$ cat src/rtl/avalon_mem_master_if.sv
// Avalon-MM data-memory bus between the CPU load/store master and RAM / mapped slaves.
// The master drives the command side; the slave returns readdata and waitrequest.

interface avalon_mem_master_if;
   logic [31:0] address;
   logic        read;
   logic        write;
   logic [31:0] writedata;
   logic [3:0]  byteenable;
   logic [31:0] readdata;
   logic        waitrequest;

   modport master (
      output address, read, write, writedata, byteenable,
      input  readdata, waitrequest
   );

   modport slave (
      input  address, read, write, writedata, byteenable,
      output readdata, waitrequest
   );
endinterface

$ cat src/rtl/avalon_mem_master.sv
// Turns one CPU load/store into a single Avalon read or write with byte lanes,
// waitrequest handling, stall timeout and sign/zero-extended load return.

module avalon_mem_master #(
   parameter int unsigned READ_LATENCY = 1,
   parameter int unsigned TIMEOUT      = 255
) (
   input  logic                       clk,
   input  logic                       reset_n,
   input  logic                       cpu_req,
   input  logic                       cpu_we,
   input  logic [1:0]                 cpu_size,
   input  logic                       cpu_signed,
   input  logic [31:0]                cpu_addr,
   input  logic [31:0]                cpu_wdata,
   output logic                       cpu_busy,
   output logic                       cpu_done,
   output logic                       cpu_err,
   output logic [31:0]                cpu_rdata,
   avalon_mem_master_if.master        bus
);

   localparam logic [2:0] StIdle   = 3'd0;
   localparam logic [2:0] StReq    = 3'd1;
   localparam logic [2:0] StRdWait = 3'd2;
   localparam logic [2:0] StDone   = 3'd3;
   localparam logic [2:0] StErr    = 3'd4;

   localparam int unsigned ToW  = (TIMEOUT > 1) ? $clog2(TIMEOUT + 1) : 1;
   localparam int unsigned LatW = (READ_LATENCY > 1) ? $clog2(READ_LATENCY) : 1;
   localparam logic [ToW-1:0]  ToLast  = ToW'(TIMEOUT - 1);
   localparam logic [LatW-1:0] LatLast = LatW'(READ_LATENCY - 1);

   logic [2:0]      state_q, state_d;
   logic            we_q, we_d;
   logic [1:0]      size_q, size_d;
   logic            sgn_q, sgn_d;
   logic [1:0]      lane_q, lane_d;
   logic [ToW-1:0]  to_cnt_q, to_cnt_d;
   logic [LatW-1:0] lat_q, lat_d;
   logic [31:0]     address_q, address_d;
   logic            read_q, read_d;
   logic            write_q, write_d;
   logic [31:0]     wdata_q, wdata_d;
   logic [3:0]      be_q, be_d;
   logic            done_q, done_d;
   logic            err_q, err_d;
   logic [31:0]     rdata_q, rdata_d;

   logic            misaligned;
   logic [3:0]      be_acc;
   logic [31:0]     wd_acc;
   logic [31:0]     rd_shift;
   logic [31:0]     load_ext;

   // Lane decode of the incoming request; data is masked to its size before shifting.
   always_comb begin
      misaligned = 1'b0;
      be_acc     = 4'b1111;
      wd_acc     = cpu_wdata;
      unique case (cpu_size)
         2'b00: begin
            be_acc = 4'b0001 << cpu_addr[1:0];
            wd_acc = {24'd0, cpu_wdata[7:0]} << {cpu_addr[1:0], 3'b000};
         end
         2'b01: begin
            misaligned = cpu_addr[0];
            be_acc     = 4'b0011 << cpu_addr[1:0];
            wd_acc     = {16'd0, cpu_wdata[15:0]} << {cpu_addr[1:0], 3'b000};
         end
         2'b10: misaligned = |cpu_addr[1:0];
         default: misaligned = 1'b1;
      endcase
   end

   assign rd_shift = bus.readdata >> {lane_q, 3'b000};

   always_comb begin
      unique case (size_q)
         2'b00:   load_ext = {{24{sgn_q & rd_shift[7]}}, rd_shift[7:0]};
         2'b01:   load_ext = {{16{sgn_q & rd_shift[15]}}, rd_shift[15:0]};
         default: load_ext = rd_shift;
      endcase
   end

   always_comb begin
      state_d   = state_q;
      we_d      = we_q;
      size_d    = size_q;
      sgn_d     = sgn_q;
      lane_d    = lane_q;
      to_cnt_d  = to_cnt_q;
      lat_d     = lat_q;
      address_d = address_q;
      read_d    = read_q;
      write_d   = write_q;
      wdata_d   = wdata_q;
      be_d      = be_q;
      rdata_d   = rdata_q;
      done_d    = 1'b0;
      err_d     = 1'b0;
      unique case (state_q)
         StIdle: begin
            if (cpu_req) begin
               we_d     = cpu_we;
               size_d   = cpu_size;
               sgn_d    = cpu_signed;
               lane_d   = cpu_addr[1:0];
               to_cnt_d = '0;
               lat_d    = '0;
               if (misaligned) begin
                  state_d = StErr;
                  done_d  = 1'b1;
                  err_d   = 1'b1;
               end else begin
                  state_d   = StReq;
                  address_d = {cpu_addr[31:2], 2'b00};
                  be_d      = be_acc;
                  wdata_d   = cpu_we ? wd_acc : 32'd0;
                  read_d    = ~cpu_we;
                  write_d   = cpu_we;
               end
            end
         end
         StReq: begin
            if (!bus.waitrequest) begin
               read_d  = 1'b0;
               write_d = 1'b0;
               if (we_q) begin
                  state_d = StDone;
                  done_d  = 1'b1;
               end else begin
                  state_d = StRdWait;
               end
            end else if (TIMEOUT != 0 && to_cnt_q == ToLast) begin
               // Slave never released the bus: abandon without touching cpu_rdata.
               read_d  = 1'b0;
               write_d = 1'b0;
               state_d = StDone;
               done_d  = 1'b1;
               err_d   = 1'b1;
            end else begin
               to_cnt_d = to_cnt_q + 1'b1;
            end
         end
         StRdWait: begin
            if (lat_q == LatLast) begin
               rdata_d = load_ext;
               state_d = StDone;
               done_d  = 1'b1;
            end else begin
               lat_d = lat_q + 1'b1;
            end
         end
         StDone, StErr: state_d = StIdle;
         default:       state_d = StIdle;
      endcase
   end

   always_ff @(posedge clk) begin
      if (!reset_n) begin
         state_q   <= StIdle;
         we_q      <= 1'b0;
         size_q    <= 2'b00;
         sgn_q     <= 1'b0;
         lane_q    <= 2'b00;
         to_cnt_q  <= '0;
         lat_q     <= '0;
         address_q <= 32'd0;
         read_q    <= 1'b0;
         write_q   <= 1'b0;
         wdata_q   <= 32'd0;
         be_q      <= 4'd0;
         done_q    <= 1'b0;
         err_q     <= 1'b0;
         rdata_q   <= 32'd0;
      end else begin
         state_q   <= state_d;
         we_q      <= we_d;
         size_q    <= size_d;
         sgn_q     <= sgn_d;
         lane_q    <= lane_d;
         to_cnt_q  <= to_cnt_d;
         lat_q     <= lat_d;
         address_q <= address_d;
         read_q    <= read_d;
         write_q   <= write_d;
         wdata_q   <= wdata_d;
         be_q      <= be_d;
         done_q    <= done_d;
         err_q     <= err_d;
         rdata_q   <= rdata_d;
      end
   end

   assign bus.address    = address_q;
   assign bus.read       = read_q;
   assign bus.write      = write_q;
   assign bus.writedata  = wdata_q;
   assign bus.byteenable = be_q;

   assign cpu_busy  = (state_q != StIdle);
   assign cpu_done  = done_q;
   assign cpu_err   = err_q;
   assign cpu_rdata = rdata_q;

endmodule

$ cat src/flat_wrapper.sv
// flat-port wrapper written by rule: the top's interface ports become plain ports
module avalon_mem_master_flat 
#(
   parameter int unsigned READ_LATENCY = 1,
   parameter int unsigned TIMEOUT      = 255
)
  (clk, reset_n, cpu_req, cpu_we, cpu_size, cpu_signed, cpu_addr, cpu_wdata, cpu_busy, cpu_done, cpu_err, cpu_rdata, bus_address, bus_read, bus_write, bus_writedata, bus_byteenable, bus_readdata, bus_waitrequest);
  avalon_mem_master_if bus_i ();
  input  logic clk;
  input  logic reset_n;
  input  logic cpu_req;
  input  logic cpu_we;
  input  logic [1:0] cpu_size;
  input  logic cpu_signed;
  input  logic [31:0] cpu_addr;
  input  logic [31:0] cpu_wdata;
  output logic cpu_busy;
  output logic cpu_done;
  output logic cpu_err;
  output logic [31:0] cpu_rdata;
  output wire logic [$bits(bus_i.address)-1:0] bus_address;
  output wire logic [$bits(bus_i.read)-1:0] bus_read;
  output wire logic [$bits(bus_i.write)-1:0] bus_write;
  output wire logic [$bits(bus_i.writedata)-1:0] bus_writedata;
  output wire logic [$bits(bus_i.byteenable)-1:0] bus_byteenable;
  input wire logic [$bits(bus_i.readdata)-1:0] bus_readdata;
  input wire logic [$bits(bus_i.waitrequest)-1:0] bus_waitrequest;
  assign bus_address = bus_i.address;
  assign bus_read = bus_i.read;
  assign bus_write = bus_i.write;
  assign bus_writedata = bus_i.writedata;
  assign bus_byteenable = bus_i.byteenable;
  assign bus_i.readdata = bus_readdata;
  assign bus_i.waitrequest = bus_waitrequest;
  avalon_mem_master #(.READ_LATENCY(READ_LATENCY), .TIMEOUT(TIMEOUT)) u_core (.clk(clk), .reset_n(reset_n), .cpu_req(cpu_req), .cpu_we(cpu_we), .cpu_size(cpu_size), .cpu_signed(cpu_signed), .cpu_addr(cpu_addr), .cpu_wdata(cpu_wdata), .cpu_busy(cpu_busy), .cpu_done(cpu_done), .cpu_err(cpu_err), .cpu_rdata(cpu_rdata), .bus(bus_i));
endmodule
$ cat config.mk
export PLATFORM = asap7
export DESIGN_NAME = avalon_mem_master_flat
export DESIGN_NICKNAME = d
export VERILOG_FILES = /design/src/rtl/avalon_mem_master_if.sv /design/src/rtl/avalon_mem_master.sv /design/src/flat_wrapper.sv
export SDC_FILE = /design/constraint.sdc
export NUM_CORES = 1
export LEC_CHECK = 0
export BUFFER_PORTS_ARGS = -buffer_cell BUFx2_ASAP7_75t_R
export CAP_MARGIN = 10
export CORE_ASPECT_RATIO = 1.2
export CORE_MARGIN = 0.75
export CORE_UTILIZATION = 55
export CORNER = BC
export CTS_CLUSTER_SIZE = 14
export DETAILED_ROUTE_END_ITERATION = 6
export PLACE_DENSITY = 0.91
export SYNTH_ARGS = -nofsm -noshare
export SYNTH_HDL_FRONTEND = slang
export SYNTH_SLANG_ARGS = --single-unit
$ cat constraint.sdc
# times in ps, capacitances in fF
create_clock -name clk -period 330 [get_ports clk]
set_input_delay 0 -clock clk [delete_from_list [all_inputs] [get_ports clk]]
set_output_delay 0 -clock clk [all_outputs]
set_load 0.5 [all_outputs]
Word level (Yosys, flattened, before mapping) --
Index checks and enable logic that the tools add are counted.
Operators by class: add/sub/neg operators 2, multiply operators 0, divide/modulo/power cells 0, magnitude comparators 0, equal/unequal tests 12, shift-type cells 5, multiplexer cells 36, bitwise gates (word level) 5, reductions and logical operators 14
Operators by type and width (number):
- one-hot mux 32 bit (2 select lines) | 2
- two-way mux 32 bit | 1
- << shifter 16 x 5 -> 32 bit | 1
- << shifter 8 x 5 -> 32 bit | 1
- >> shifter 32 x 5 -> 32 bit | 1
- two-way mux 8 bit | 3
- two-way mux 1 bit | 16
- one-hot mux 8 bit (2 select lines) | 1
- two-way mux 3 bit | 5
- != test 2 bit (second input constant) | 5
- one-hot mux 3 bit (3 select lines) | 1
- adder 8 x 1 -> 8 bit (second input constant) | 1
- equality test 8 bit (second input constant) | 1
- one-hot mux 1 bit (2 select lines) | 4
- one-hot mux 4 bit (2 select lines) | 1
- AND reduction 4 bit | 2
- one-hot mux 1 bit (3 select lines) | 2
- AND reduction 2 bit | 3
- AND reduction 3 bit | 2
- equality test 2 x 1 -> 1 bit (second input constant) | 2
- zero test 2 bit | 2
- nonzero test 2 bit | 2
- << shifter 1 x 2 -> 4 bit (first input constant) | 1
- << shifter 2 x 2 -> 4 bit (first input constant) | 1
- other kinds (10) | 13
Storage, ports and cells: bits in registers 120, latch bits 0, memory bits (writable) 0, ROM bits 0, input port bits 104, output and inout bits 105, memories kept 0

Longest topological paths before layout --
depth in word-level cells 5, mapped depth 8, depth with buffers taken out 5

Least setup slack after synthesis --
Ideal clock, no wire load.
path type register to register, from register u_core.lane_q[1], to register u_core.rdata_q[30] (netlist: u_core.cpu_rdata[30]), setup time 13.2 ps, data arrival time 186.9 ps, data required time 316.8 ps, path slack 129.9 ps, cell stages (with the launch flop) 8, clock period less this slack 200.1 ps, cell sequence DFFHQNx1 > BUFx6f > OA211x2 > OR4x1 > OA211x2 > BUFx6f > BUFx12f > AOI221x1
On the way: longest elaborated chain between the ends 3, elaborated cells between the ends (all ways) 4, classes of those cells shift: 1; mux: 1; bitwise: 2
Ends and longest elaborated chain:
- start, declared | RTL line avalon_mem_master.sv:38 | logic [1:0] lane_q, lane_d;
- start signal, assigned | RTL line avalon_mem_master.sv:182 | lane_q <= lane_d;
- >> shifter 32 x 5 -> 32 bit * | RTL line avalon_mem_master.sv:76 | assign rd_shift = bus.readdata >> {lane_q, 3'b000};
- AND 1 bit, on equally long branches | RTL line avalon_mem_master.sv:81, avalon_mem_master.sv:80
- one-hot mux 32 bit (2 select lines) * | RTL line avalon_mem_master.sv:79 | unique case (size_q)
- end signal, assigned | RTL line avalon_mem_master.sv:192 | rdata_q <= rdata_d;
- end, declared | RTL line avalon_mem_master.sv:48 | logic [31:0] rdata_q, rdata_d;
Mark *: on every way between the ends. The rest lies on a longest branch, timed or not. A chain may end at the register's enable or synchronous reset.

Worst setup path after layout --
from register u_core.state_q[0], to register u_core.address_q[2] (netlist: u_core.bus.address[2])
On the way: longest elaborated chain between the ends 2
Ends and longest elaborated chain:
- start, declared | RTL line avalon_mem_master.sv:34 | logic [2:0] state_q, state_d;
- start signal, assigned | RTL line avalon_mem_master.sv:162 | state_q <= StIdle;
- start signal, assigned | RTL line avalon_mem_master.sv:178 | state_q <= state_d;
- zero test 3 bit | RTL line avalon_mem_master.sv:102 | unique case (state_q)
- AND reduction 3 bit (no source line)
- end signal, assigned | RTL line avalon_mem_master.sv:185 | address_q <= address_d;
- end, declared | RTL line avalon_mem_master.sv:41 | logic [31:0] address_q, address_d;
Every way passes these cells.

==> metrics.md <==
| Metric | Value |
|---|---|
| Flops & latches, synth | 119 |
| Largest net degree at the start of global routing | 63 |
| Clk network pwr share | 42.4% |
| Num ports | 209 |
| Crit-path max FO | 50 |
| DRC | 0 |
| CTS Sinks | 119 |
| Netlist cell types | 32 |
| Min Tclk post-route | 275 ps |
| Total core area | 165 um^2 |
| Slowest-stage cell, CP | DFFHQNx1 |
| FMAX | 3640 MHz |
| Power consumption | 1.77 mW |
| Gpl congestion | 0.577 |
| Max-cap violations | 0 |
| Most frequent cells in the layout | BUFx2, INVx1, DFFHQNx1 |
| Total Routing Usage GR | 14.8% |
| FILL cells | 605 |
| Average vias per placed instance | 7.01 |
| Worst Slack Setup Final | 54.9 ps |
| ANT cells | 0 |
| Clock Latency Late Sink | 61 ps |
| Switching Fraction | 25.4% |
| Final hold slack | 2.49 ps |
| DR pass1 iterations | 4 |
| Ys Warns | 1 |
| Dpl ws | 78.1 ps |
| Slew Viols, Final | 0 |
| # setup viols final | 0 |
| Total gr overflow | 0 |
| Post-cts resize count | 0 |
| Pwr Density | 13,100 nW/um^2 |
| Critical path endpoint category | register |
| Rows | 52 |
| VDD IR-drop max | 0.00499 V |
| Wire per inst | 2.14 um |
| Root Buffer | BUFx4 |
| Run status | complete, no violations |
| Final Skew | 4.12 ps |
| Port-buffer cells | 206 |
| Sequential area share after synthesis | 37.6% |
| Vias in the first global route | 8,443 |
| Crit path buffers/inverters | 2 |
| Share of power burned in combinational logic | 23.2% |
| Non-Filler Instances | 1,352 |
| Area growth, synth to finish | 46.4% |
| Worst path required time | 382 ps |
| Sequential standard cell area | 34.7 um^2 |
| Die X | 13.3 um |
| Global-route wire length before repair | 3960 um |
| CP Cell Sequence | AND4x1, AND3x4, BUFx6f, OR2x2, OA211x2, BUFx2 |
| Commonest non-fill, non-tap cell in the layout | BUFx2 |
| Critical path's top delay family | simple AND/OR/NAND/NOR gates |
| Die height | 15.7 um |
| 1st-iter DRT viols | 276 |
| Mean Syn Cell Area | 0.123 um^2 |
| P_sw | 451 uW |
| Initial Util | 55.8% |
| M3 Routed Length | 1560 um |
| Flop pwr share | 34.4% |
| CTS Buffer Depth | 2 |
| Max H-tree Level | 4 |
| Inst Count DP | 1,018 |
| WL final | 2900 um |
| Critical path class | reg -> reg |
| Final net count | 1,339 |
| Internal power | 1.32 mW |
| Total CTS buffers | 17 |
| CTS tree | done |
| Setup TNS Final | 0 ps |
| Detailed-route via count | 9,484 |
| WL M2 | 835 um |
| Multi-input logic area | 47.7 um^2 |
| RSZ-0062 raised after global routing | no |
| Buffer count from post-CTS setup fixing | 0 |
| Final period util | 83.4% |
| Crit path DAT | 327 ps |
| Startpoint type of the worst setup path | register |
| Die area | 209 um^2 |
| Antenna Nets Post-Route | 0 |
| Dpl hpwl | 1530 um |
| Clk slew on worst S/H paths | 10 ps |
| Slew @ Worst Pin | 166 ps |
| Final hold violation count | 0 |
| Synth Cell Area | 92.2 um^2 |
| Worst slew margin | 48.2% |
| P_leak | 89.2 nW |
| WL M4 | 322 um |
| Post-Synthesis Cells | 752 |
| Share of layout cells above drive strength 1 | 62.5% |
| CTS Hold Buffers Added | 212 |
| Hold Path Class | in -> reg |
| Slowest Stage Delay on Critical Path | 56 ps |
registers in the layout (all words and copies together) (netlist names):
register and flops:
u_core.bus.writedata 32, u_core.cpu_rdata 32, u_core.bus.address 30, u_core.to_cnt_q 8, u_core.bus.byteenable 4, u_core.state_q 3, u_core.lane_q 2, u_core.size_q 2
u_core.bus.read 1, u_core.bus.write 1, u_core.cpu_done 1, u_core.cpu_err 1, u_core.sgn_q 1, u_core.we_q 1
power by group through the flow:
stage | sequential (mW) | clock (mW) | combinational [mW]
final | 0.611 | 0.752 | 0.411
after global routing | 0.612 | 0.771 | 0.423
after CTS | 0.610 | 0.751 | 0.368
after detailed placement | 0.626 | 0 | 0.307
after global placement | 0.625 | 0 | 0.305
after floorplan | 0.623 | 0 | 0.236
worst reg2reg max path, stage by stage (launching register included):
cell	delay (ps)
DFFHQNx1	56
AND4x1	56
AND3x4	46
BUFx6f	29
OR2x2	47
OA211x2	19
BUFx2	14
final timing paths:
kind                             start                    end  slack [ps]  cells past startpoint
hold reg to reg   u_core.cpu_rdata[21]   u_core.cpu_rdata[21]          43                      1
setup reg to reg     u_core.state_q[0]  u_core.bus.address[2]          55                      6
hold / removal                 cpu_req      u_core.state_q[0]           2                      5
setup / recovery     u_core.state_q[0]  u_core.bus.address[2]          55                      6
metal layers:
metal  track usage (%)  share of wire [%]  vias to the layer above
M7                   0                  0                        -
M6                   0                  0                        0
M5                5.97                6.1                        0
M4                4.43                 11                      203
M3                33.1                 54                      954
M2                28.4                 29                     4832
M1                   -                  -                     3495
synth_stat cells:
library cell	number	share of area (%)
AO22x1	7	1.0
OAI21x1	14	1.8
AND4x1	7	0.77
BUFx3	2	0.19
AO32x1	1	0.13
AOI22x1	9	1.4
INVx1	124	5.9
DFFHQNx1	119	38
XOR2x2	3	0.52
BUFx6f	3	0.47
AOI221x1	16	3.5
OR5x1	1	0.13
NOR2x1	25	2.4
OAI22x1	9	1.4
OA21x2	55	6.1
BUFx12f	1	0.28
OA211x2	68	8.6
BUFx2	45	3.6
OR2x2	34	3.2
AO21x1	37	3.5
TIELOx1	1	0.047
AND3x1	34	3.2
OR3x1	6	0.57
BUFx4f	2	0.25
AND2x2	70	6.6
AO221x1	10	1.6
AO211x2	1	0.25
AND3x4	1	0.22
AOI21x1	1	0.13
NAND3x1	2	0.35
NAND2x1	41	3.9
OR4x1	3	0.33
kinds of logic (layout without fill, tap and decap cells):
group	count (synthesis)	after routing	synth area share [%]
XOR/XNOR	3	3	0.522
flip-flops	119	119	37.6
AND/OR/NAND/NOR	224	224	21.7
buffers and inverters	177	672	10.6
other	1	2	0.0474
AO/OA/AOI/OAI	228	228	29.4
layout make-up:
class | instances | area share, %
clock buffer | 26 | 4.31
tie | 2 | 0.0648
clock inverter | 6 | 0.345
sequential | 119 | 25.7
tap | 104 | 2.25
multi-input combinational | 455 | 35.3
inverter | 124 | 4.02
timing repair buffer | 516 | 28.0
metrics by stage:
stage	cell area (um^2)	utilization [%]
floorplan	92.3	-
global placement	107	64.6
detailed placement	107	64.6
CTS	128	77.7
global route	135	81.7
finish	135	81.7
Power figures use the tool's default switching activity.
